--- src/rtl/core_pkg.sv ---
// Shared RV32I core definitions: fetch constants, the F/D pipeline record
// and the next-PC selection encoding used by fetch and the hazard unit.
package core_pkg;

    localparam int          XLEN         = 32;
    localparam logic [31:0] RESET_VECTOR = 32'hBFC00000;
    localparam logic [31:0] NOP_INSTR    = 32'h00000013;

    typedef struct packed {
        logic [31:0]     instr;
        logic [XLEN-1:0] pc;
        logic [XLEN-1:0] pcPlus4;
        logic            valid;
        logic            misalign;
    } fd_reg_t;

    typedef enum logic [1:0] {
        NPC_SEQ      = 2'd0,
        NPC_HOLD     = 2'd1,
        NPC_REDIRECT = 2'd2
    } npc_sel_e;

    // A resolved branch/jump must never be lost to a load-use stall.
    function automatic npc_sel_e npc_select(input logic pcsrc, input logic stall);
        npc_sel_e sel;
        if (pcsrc) begin
            sel = NPC_REDIRECT;
        end else if (stall) begin
            sel = NPC_HOLD;
        end else begin
            sel = NPC_SEQ;
        end
        return sel;
    endfunction

endpackage

--- src/rtl/fetch_pc_reg.sv ---
// PC register with next-PC mux and the pending misaligned-redirect flag that
// rides along until the first redirected instruction enters Decode.
module fetch_pc_reg
    import core_pkg::*;
#(
    parameter int          XLEN         = core_pkg::XLEN,
    parameter logic [31:0] RESET_VECTOR = core_pkg::RESET_VECTOR
) (
    input  logic            clk,
    input  logic            rst,
    input  logic            stallF,
    input  logic            stallD,
    input  logic            flushD,
    input  logic            pcSrcE,
    input  logic [XLEN-1:0] pcTargetE,
    output logic [XLEN-1:0] pcF,
    output logic [XLEN-1:0] pcPlus4F,
    output logic            misalignPend
);

    logic [XLEN-1:0] pc_r;
    logic [XLEN-1:0] pc_next_s;
    logic            pend_r;
    logic            pend_next_s;

    assign pcF          = pc_r;
    assign pcPlus4F     = pc_r + XLEN'(32'd4);
    assign misalignPend = pend_r;

    // Next-PC selection and pending misalign flag update.
    always_comb begin
        pc_next_s   = pc_r;
        pend_next_s = pend_r;
        case (npc_select(pcSrcE, stallF))
            NPC_REDIRECT: pc_next_s = {pcTargetE[XLEN-1:2], 2'b00};
            NPC_HOLD:     pc_next_s = pc_r;
            NPC_SEQ:      pc_next_s = pcPlus4F;
            default:      pc_next_s = pc_r;
        endcase
        // The flag is consumed by the D load (or dropped by a flush) of the
        // redirected slot; a fresh redirect always re-arms it.
        if (pcSrcE) begin
            pend_next_s = |pcTargetE[1:0];
        end else if (flushD || !stallD) begin
            pend_next_s = 1'b0;
        end else begin
            pend_next_s = pend_r;
        end
    end

    // PC and pending-flag state.
    always_ff @(posedge clk or posedge rst) begin
        if (rst) begin
            pc_r   <= XLEN'(RESET_VECTOR);
            pend_r <= 1'b0;
        end else begin
            pc_r   <= pc_next_s;
            pend_r <= pend_next_s;
        end
    end

endmodule

--- src/rtl/fetch_stage.sv ---
// RV32I instruction-fetch stage: PC generation, F/D pipeline register and
// fetch/redirect performance counters.
module fetch_stage
    import core_pkg::*;
#(
    parameter int          XLEN         = core_pkg::XLEN,
    parameter logic [31:0] RESET_VECTOR = core_pkg::RESET_VECTOR,
    parameter logic [31:0] NOP_INSTR    = core_pkg::NOP_INSTR
) (
    input  logic            clk,
    input  logic            rst,
    input  logic            stallF,
    input  logic            stallD,
    input  logic            flushD,
    input  logic            pcSrcE,
    input  logic [XLEN-1:0] pcTargetE,
    output logic [XLEN-1:0] pcF,
    input  logic [31:0]     instrF,
    output logic [31:0]     instrD,
    output logic [XLEN-1:0] pcD,
    output logic [XLEN-1:0] pcPlus4D,
    output logic            validD,
    output logic            misalignD,
    output logic [31:0]     fetchCount,
    output logic [31:0]     redirectCount
);

    logic [XLEN-1:0] pc_plus4_s;
    logic            pend_s;
    logic            load_s;
    fd_reg_t         fd_r;
    fd_reg_t         fd_next_s;
    fd_reg_t         bubble_s;
    logic [31:0]     fetch_cnt_r;
    logic [31:0]     redir_cnt_r;

    fetch_pc_reg #(
        .XLEN         (XLEN),
        .RESET_VECTOR (RESET_VECTOR)
    ) u_pc (
        .clk          (clk),
        .rst          (rst),
        .stallF       (stallF),
        .stallD       (stallD),
        .flushD       (flushD),
        .pcSrcE       (pcSrcE),
        .pcTargetE    (pcTargetE),
        .pcF          (pcF),
        .pcPlus4F     (pc_plus4_s),
        .misalignPend (pend_s)
    );

    assign load_s   = !flushD && !stallD;
    assign bubble_s = '{instr: NOP_INSTR, pc: '0, pcPlus4: '0, valid: 1'b0, misalign: 1'b0};

    // F/D register next state: flush beats stall beats load.
    always_comb begin
        fd_next_s = fd_r;
        if (flushD) begin
            fd_next_s = bubble_s;
        end else if (stallD) begin
            fd_next_s = fd_r;
        end else begin
            fd_next_s = '{instr: instrF, pc: pcF, pcPlus4: pc_plus4_s,
                          valid: 1'b1, misalign: pend_s};
        end
    end

    // F/D pipeline register.
    always_ff @(posedge clk or posedge rst) begin
        if (rst) begin
            fd_r <= bubble_s;
        end else begin
            fd_r <= fd_next_s;
        end
    end

    // Performance counters, free-running with silent wrap.
    always_ff @(posedge clk or posedge rst) begin
        if (rst) begin
            fetch_cnt_r <= 32'd0;
            redir_cnt_r <= 32'd0;
        end else begin
            fetch_cnt_r <= fetch_cnt_r + (load_s ? 32'd1 : 32'd0);
            redir_cnt_r <= redir_cnt_r + (pcSrcE ? 32'd1 : 32'd0);
        end
    end

    assign instrD        = fd_r.instr;
    assign pcD           = fd_r.pc;
    assign pcPlus4D      = fd_r.pcPlus4;
    assign validD        = fd_r.valid;
    assign misalignD     = fd_r.misalign;
    assign fetchCount    = fetch_cnt_r;
    assign redirectCount = redir_cnt_r;

endmodule

--- config.mk ---
export PLATFORM = ihp-sg13g2
export DESIGN_NAME = fetch_stage
export DESIGN_NICKNAME = d
export VERILOG_FILES = /design/src/rtl/core_pkg.sv /design/src/rtl/fetch_pc_reg.sv /design/src/rtl/fetch_stage.sv
export SDC_FILE = /design/constraint.sdc
export NUM_CORES = 1
export LEC_CHECK = 0
export ABC_CLOCK_PERIOD_IN_PS = 4000
export BUFFER_PORTS_ARGS = -buffer_cell sg13g2_buf_2
export CAP_MARGIN = 40
export CELL_PAD_IN_SITES_DETAIL_PLACEMENT = 1
export CELL_PAD_IN_SITES_GLOBAL_PLACEMENT = 1
export CORE_AREA = 20 20 224 227
export DETAILED_ROUTE_END_ITERATION = 6
export DIE_AREA = 0 0 244 247
export GPL_TIMING_DRIVEN = 0
export PLACE_DENSITY = 0.81
export SYNTH_ARGS = -nofsm -noshare
export SYNTH_HDL_FRONTEND = slang
export SYNTH_SLANG_ARGS = --single-unit
--- constraint.sdc ---
create_clock -name clk -period 4 [get_ports clk]
set_input_delay 0.2 -clock clk [delete_from_list [all_inputs] [get_ports clk]]
set_output_delay 0.2 -clock clk [all_outputs]
set_load 0.03 [all_outputs]
==> results of run 1 <==
-- synthesized netlist by cell type (all sizes together) --
cell type	count
o21ai	40
nand2	182
nor2b	7
inv	22
a21o	1
or3	5
nor2	59
and3	6
nand3	42
a21oi	86
or2	2
mux2	3
tielo	1
nand2b	12
nor4	13
xnor2	89
dfrbpq	190
xor2	23
a22oi	2
and4	10
nand4	29
buf	85
or4	2
and2	15
nor3	18
-- metal layers --
layer | vias to the layer above | GRT usage [%] | wire [um]
Metal1 | 4103 | - | -
Metal2 | 3835 | 24.6 | 24600
Metal3 | 129 | 15.6 | 19900
Metal4 | 0 | 0.129 | 1310
Metal5 | - | 0 | 0
-- worst reg2reg max path, stage by stage (launching register included) --
cell	delay, ps
dfrbpq_1	180
buf_4	90
buf_1	180
and4_1	190
buf_2	120
nand4_1	90
buf_1	130
buf_4	100
buf_1	150
nor4_1	230
xnor2_1	140
o21ai_1	70
-- stage by stage --
step	TNS, ps	power, uW	worst slack [ps]	hold WS (ps)
after floorplan	0	3210	368	279
after global placement	-186760	3460	-1040	269
after detailed placement	0	3450	2250	275
after CTS	0	5280	2240	0.419
after global routing	0	5410	2080	0.118
final	0	5240	2210	2.99
-- cells by family (layout without fill, tap and decap cells) --
group,Yosys count,in the layout,synth area share (%)
other,1,2,0.0441
AOI/OAI and AO/OA,129,129,7.15
muxes,3,3,0.331
xor gates and xnor gates,112,112,9.87
DFF,190,190,56.5
and+or+nand+nor,402,402,20.9
buffers and inverters,107,526,5.16
-- worst max-delay path by stage --
stage,to,cells after the start,from
3_3_place_gp,u_pc.pcF[16],2,rst
5_1_grt,u_pc.pcF[31],11,u_pc.pcF[9]
4_1_cts,u_pc.pcF[31],11,u_pc.pcF[9]
2_1_floorplan,fetchCount[0],1,rst
6_report,u_pc.pcF[31],11,u_pc.pcF[9]
3_5_place_dp,u_pc.pcF[31],11,u_pc.pcF[9]
-- layout make-up --
| class | count | area [um^2] |
|---|---|---|
| Buffer | 85 | 729 |
| Clock buffer | 49 | 1500 |
| Clock inverter | 2 | 10.9 |
| Fill cell | 2748 | 20100 |
| Inverter | 22 | 120 |
| Multi-Input combinational cell | 646 | 6300 |
| Sequential cell | 190 | 9310 |
| Tie cell | 2 | 14.5 |
| Timing Repair Buffer | 368 | 3460 |
-- flip-flops by register name (all words and copies together), names as in the netlist --
register,cells
pcPlus4D,30
pcD,31
u_pc.misalignPend,1
misalignD,1
instrD,32
redirectCount,32
fetchCount,32
u_pc.pcF,30
validD,1
-- repair_timing --
action                    in CTS  in global routing
gates resized for setup        0                  0
hold endpoints to repair      33                  2
hold buffers                  33                  2
-- report_power, final --
part           internal, uW  switching (uW)
combinational           222             386
clock                  1190             608
sequential             2760            83.3
total                  4170            1080
==> impl_metrics.json, run 1 <==
{
  "dp_hpwl_um": 36300,
  "ir_worst_vdd_mv": 5.93,
  "antennaDiodeCount": 0,
  "p_per_area_mw_per_mm2": 245,
  "firstDrtPassIters": 4,
  "rsz0062_at_grt": "false",
  "syn-instance-count": 944,
  "violations": "max-fanout violations",
  "design_area_mm2": 0.0214,
  "grt_pass1_vias": 8562,
  "rr_worst_depth": 11,
  "post-cts-setup-buffers": 0,
  "grt_usage_pct": 9.87,
  "reg2reg_to": "u_pc.pcF[31]",
  "slowest_delay_ps": 230,
  "critical_path_required_ps": 4250,
  "worst_hold_path_type": "input port to register",
  "endpoint_kind": "register",
  "final_common_cell": "buf_2",
  "avgSynthCellArea_um2": 17.4,
  "overflow": 0,
  "cts_buffer_depth": 3,
  "cts_max_level": 5,
  "status": "finished, violations left",
  "io_pins": 264,
  "crit_fanout": 8,
  "tap_cells": 0,
  "core_area_mm2": 0.0415,
  "slew-limit-headroom_pct": 83.5,
  "crit_top_cell": "buf_1",
  "synthDistinctLibCells": 30,
  "gp_congestion": 0.526,
  "dieWidth_um": 244,
  "drt_wl_total_um": 45800,
  "fin_util_pct": 51.6,
  "clk_pin_slew_worst_paths_ps": 30,
  "antenna_found_initial": 0,
  "cts_tree": "done",
  "critPathTopFamily": "buffers and inverters",
  "min_delay_path_depth": 3,
  "cp.arrival_ps": 2040,
  "yosysTopAreaCellShare_pct": 56.5,
  "nets": 1434,
  "grt_max_degree": 17,
  "area_growth_pct": 30.3,
  "dpl_cell_area_mm2": 0.0194,
  "layout_common_cells": "283 x buf_2, 190 x dfrbpq_1, 182 x nand2_1",
  "drive_gt1_share_pct": 25.3,
  "via_count": 8067,
  "rr_startpoint": "u_pc.pcF[9]",
  "die_area_mm2": 0.0603,
  "numCtsBuffers": 49,
  "grt_pass1_wl_um": 67100,
  "yosysSeqAreaShare_pct": 56.5,
  "cp-start-kind": "register",
  "critPathBufInv": 6,
  "finalCritPeriodShare_pct": 44.7,
  "leakagePower_uw": 1.27,
  "synth_area_leaders": "dfrbpq_1 57%, nand2_1 8.0%, xnor2_1 7.8%",
  "final_cells": 1364,
  "maxSlewViolCount": 0,
  "path_class": "register to register",
  "numClockSinks": 190,
  "vias_per_cell": 5.91,
  "netlist_area_mm2": 0.0165,
  "final-hold-violation-count": 0,
  "min_to": "u_pc.pcF[21]",
  "drv_fanout": 1,
  "cap_violations": 0,
  "reg2reg_slack_ps": 2210,
  "worst_pin_slew_ps": 414,
  "synth_seq_cells": 190,
  "die_y_um": 247,
  "max_freq_mhz": 559,
  "period_needed_ps": 1790,
  "rows": 54,
  "initial_core_util_pct": 39.6,
  "drt-initial-drc-count": 392,
  "crit_chain": "buf_4 > buf_1 > and4_1 > buf_2 > nand4_1 > buf_1 > buf_4 > buf_1 > nor4_1 > xnor2_1 > o21ai_1",
  "ys_warn_count": 1,
  "setup_violations": 0,
  "yosysTopAreaCell": "dfrbpq_1",
  "slowest_stage": "nor4_1",
  "clk_latency_ps": 380,
  "fin_skew_ps": 15.0,
  "cts_root_buffer": "buf_8",
  "min_from": "pcTargetE[21]",
  "io_buffers": 259,
  "ant_nets": 0,
  "wire_per_inst_um": 33.6,
  "drcViolationCount": 0,
  "dp_cells": 1278
}
Note: power is estimated with default switching activity, not from simulation.
==> inputs of run 2 (changes only) <==
Settings changed: ABC_AREA from default to 1, ABC_CLOCK_PERIOD_IN_PS 4000 to 1790, CORE_AREA 20 20 224 227 to 20 20 215 218, DIE_AREA 0 0 244 247 to 0 0 235 238, PLACE_DENSITY 0.81 to 0.82.
Clock period 4 ns to 1.79 ns, I/O delays scaled along.
==> impl_metrics.json, run 2 <==
{
  "min_to": "u_pc.misalignPend",
  "tap_cells": 0,
  "nets": 1459,
  "fin_util_pct": 57.2,
  "reg2reg_slack_ps": -660,
  "slew-limit-headroom_pct": 87.9,
  "synth_area_leaders": "dfrbpq_1 62%, nand2_1 8.5%, o21ai_1 6.8%",
  "drv_fanout": 1,
  "area_growth_pct": 43.8,
  "cp.arrival_ps": 2690,
  "cap_violations": 0,
  "min_from": "pcSrcE",
  "fin_skew_ps": 6.44,
  "critical_path_required_ps": 2030,
  "fin_hold_ws_ps": -19.5,
  "final-hold-violation-count": 1,
  "numCtsBuffers": 49,
  "yosysMostFrequentCell": "dfrbpq_1",
  "rr_startpoint": "fetchCount[2]",
  "core_area_mm2": 0.0375,
  "synth_ff_type": "dfrbpq_1",
  "grt_usage_pct": 10.5,
  "rr_worst_depth": 18,
  "ys_warn_count": 1,
  "netlist_area_mm2": 0.0149,
  "finalCritPeriodShare_pct": 137,
  "cts_buffer_depth": 3,
  "maxSlewViolCount": 0,
  "antennaDiodeCount": 0,
  "drt-initial-drc-count": 366,
  "die_area_mm2": 0.0559,
  "rows": 51,
  "register_area_mm2": 0.00932,
  "reg2reg_to": "fetchCount[28]",
  "numClockSinks": 190,
  "grt_pass1_vias": 8262,
  "syn-instance-count": 839,
  "drt_wl_total_um": 46100,
  "worst_hold_path_type": "input port to register",
  "yosysSeqAreaShare_pct": 62.5,
  "avgSynthCellArea_um2": 17.8,
  "cp-start-kind": "register",
  "cts_tree": "done",
  "vias_per_cell": 5.54,
  "initial_core_util_pct": 39.8,
  "drcViolationCount": 0,
  "multiInputGateArea_mm2": 0.00472,
  "fillers": 2441,
  "rsz0062_at_grt": "true",
  "antenna_found_initial": 0,
  "path_class": "register to register",
  "drive_gt1_share_pct": 28.6,
  "synthDistinctLibCells": 24,
  "post-place-ws_ps": -1540,
  "dp_cells": 1161,
  "dp_hpwl_um": 31600,
  "via_count": 7723,
  "firstDrtPassIters": 4,
  "synthTopCellsByCount": "190 x dfrbpq_1, 174 x nand2_1, 125 x inv_1",
  "wire_per_inst_um": 33.0,
  "max_freq_mhz": 409,
  "overflow": 0,
  "yosysTopAreaCell": "dfrbpq_1",
  "ir_worst_vdd_mv": 10.4,
  "clk_latency_ps": 370,
  "grt_max_degree": 17,
  "ant_nets": 0,
  "io_pins": 264,
  "io_buffers": 260,
  "final_common_cell": "buf_2",
  "gp_congestion": 0.567,
  "leakagePower_uw": 1.02,
  "endpoint_kind": "register",
  "worst_pin_slew_ps": 305,
  "status": "finished, violations left",
  "synth_seq_cells": 190,
  "clk_pin_slew_worst_paths_ps": 30,
  "grt_pass1_wl_um": 66700,
  "die_y_um": 238,
  "crit_fanout": 4,
  "cp-startpoint": "fetchCount[2]",
  "period_needed_ps": 2450,
  "min_delay_path_depth": 4,
  "violations": "negative hold slack, max-fanout violations, negative setup slack",
  "dieWidth_um": 235,
  "layout_setup_ws_ps": -657,
  "setup_violations": 57,
  "p_per_area_mw_per_mm2": 554,
  "cts_max_level": 5,
  "layout_common_cells": "281 x buf_2, 181 x buf_1, 181 x dfrbpq_1",
  "yosysTopAreaCellShare_pct": 62.5,
  "final_cells": 1394,
  "finalPower_uw": 11900,
  "cts_root_buffer": "buf_8"
}
[run 2: kinds of logic (layout without fill, tap and decap cells)]
| group | Yosys count | after routing | synth area share [%] |
|---|---|---|---|
| flip-flops | 190 | 190 | 62.5 |
| AND/OR/NAND/NOR | 281 | 281 | 15.9 |
| buffers and inverters | 160 | 714 | 6.39 |
| XOR/XNOR | 66 | 66 | 6.43 |
| AO/OA/AOI/OAI | 141 | 141 | 8.80 |
| other | 1 | 2 | 0.0487 |
[run 2: per-stage QoR]
stage	instance area, um^2	TNS, ps
3_3_place_gp	17300	-44530
6_report	21400	-21910
4_1_cts	21100	-24360
5_1_grt	21400	-33540
3_5_place_dp	17800	-52900
2_1_floorplan	14900	-23620
[run 2: cell type report]
class | count | area share (%)
Sequential cell | 190 | 43.5
Multi-Input combinational cell | 488 | 22.0
Timing Repair Buffer | 498 | 22.6
Clock buffer | 54 | 7.19
Clock inverter | 2 | 0.0508
Inverter | 125 | 3.27
Buffer | 35 | 1.27
Tie cell | 2 | 0.0677
[run 2: where the power goes]
| group | internal (uW) | total, uW | switching [uW] |
|---|---|---|---|
| Clock | 2690 | 4070 | 1380 |
| Sequential | 6180 | 6370 | 188 |
| Combinational | 541 | 1430 | 886 |
[run 2: per-layer routing]
layer   track usage [%]  up-vias  wire length, um
Metal5                0        -                1
Metal4                0        2              913
Metal3             16.0      121            19300
Metal2             27.2     3686            25800
Metal1                -     3914                -
[run 2: how the worst max path moves through the flow]
stage / to / depth (start not counted)
after floorplan: u_pc.pcF[31] / 16
after global placement: u_pc.pcF[30] / 15
after detailed placement: u_pc.pcF[30] / 15
after CTS: u_pc.pcF[30] / 17
after global routing: fetchCount[31] / 19
final: fetchCount[28] / 18
[run 2: repair_timing]
| item | 4_1_cts | 5_1_grt |
|---|---|---|
| cloned | 0 | 0 |
| resized for setup | 24 | 30 |
| setup endpoints to repair | 68 | 65 |
| endpoints found under the hold margin | 65 | 2 |
| pin swaps | 37 | 39 |
| setup buffers | 110 | 50 |
| hold buffers | 67 | 2 |
[run 2: critical path, cell delays in order (launching register included)]
cell	delay, ps
dfrbpq_2	190
nand4_1	180
nor3_2	130
nand4_1	110
buf_2	120
nor3_2	100
nand4_1	120
buf_2	120
nor3_2	100
nand4_1	180
buf_1	120
nor3_2	100
nand3_1	140
nor3_2	110
nand3_1	100
buf_2	110
nor2_2	100
buf_1	100
xor2_1	90
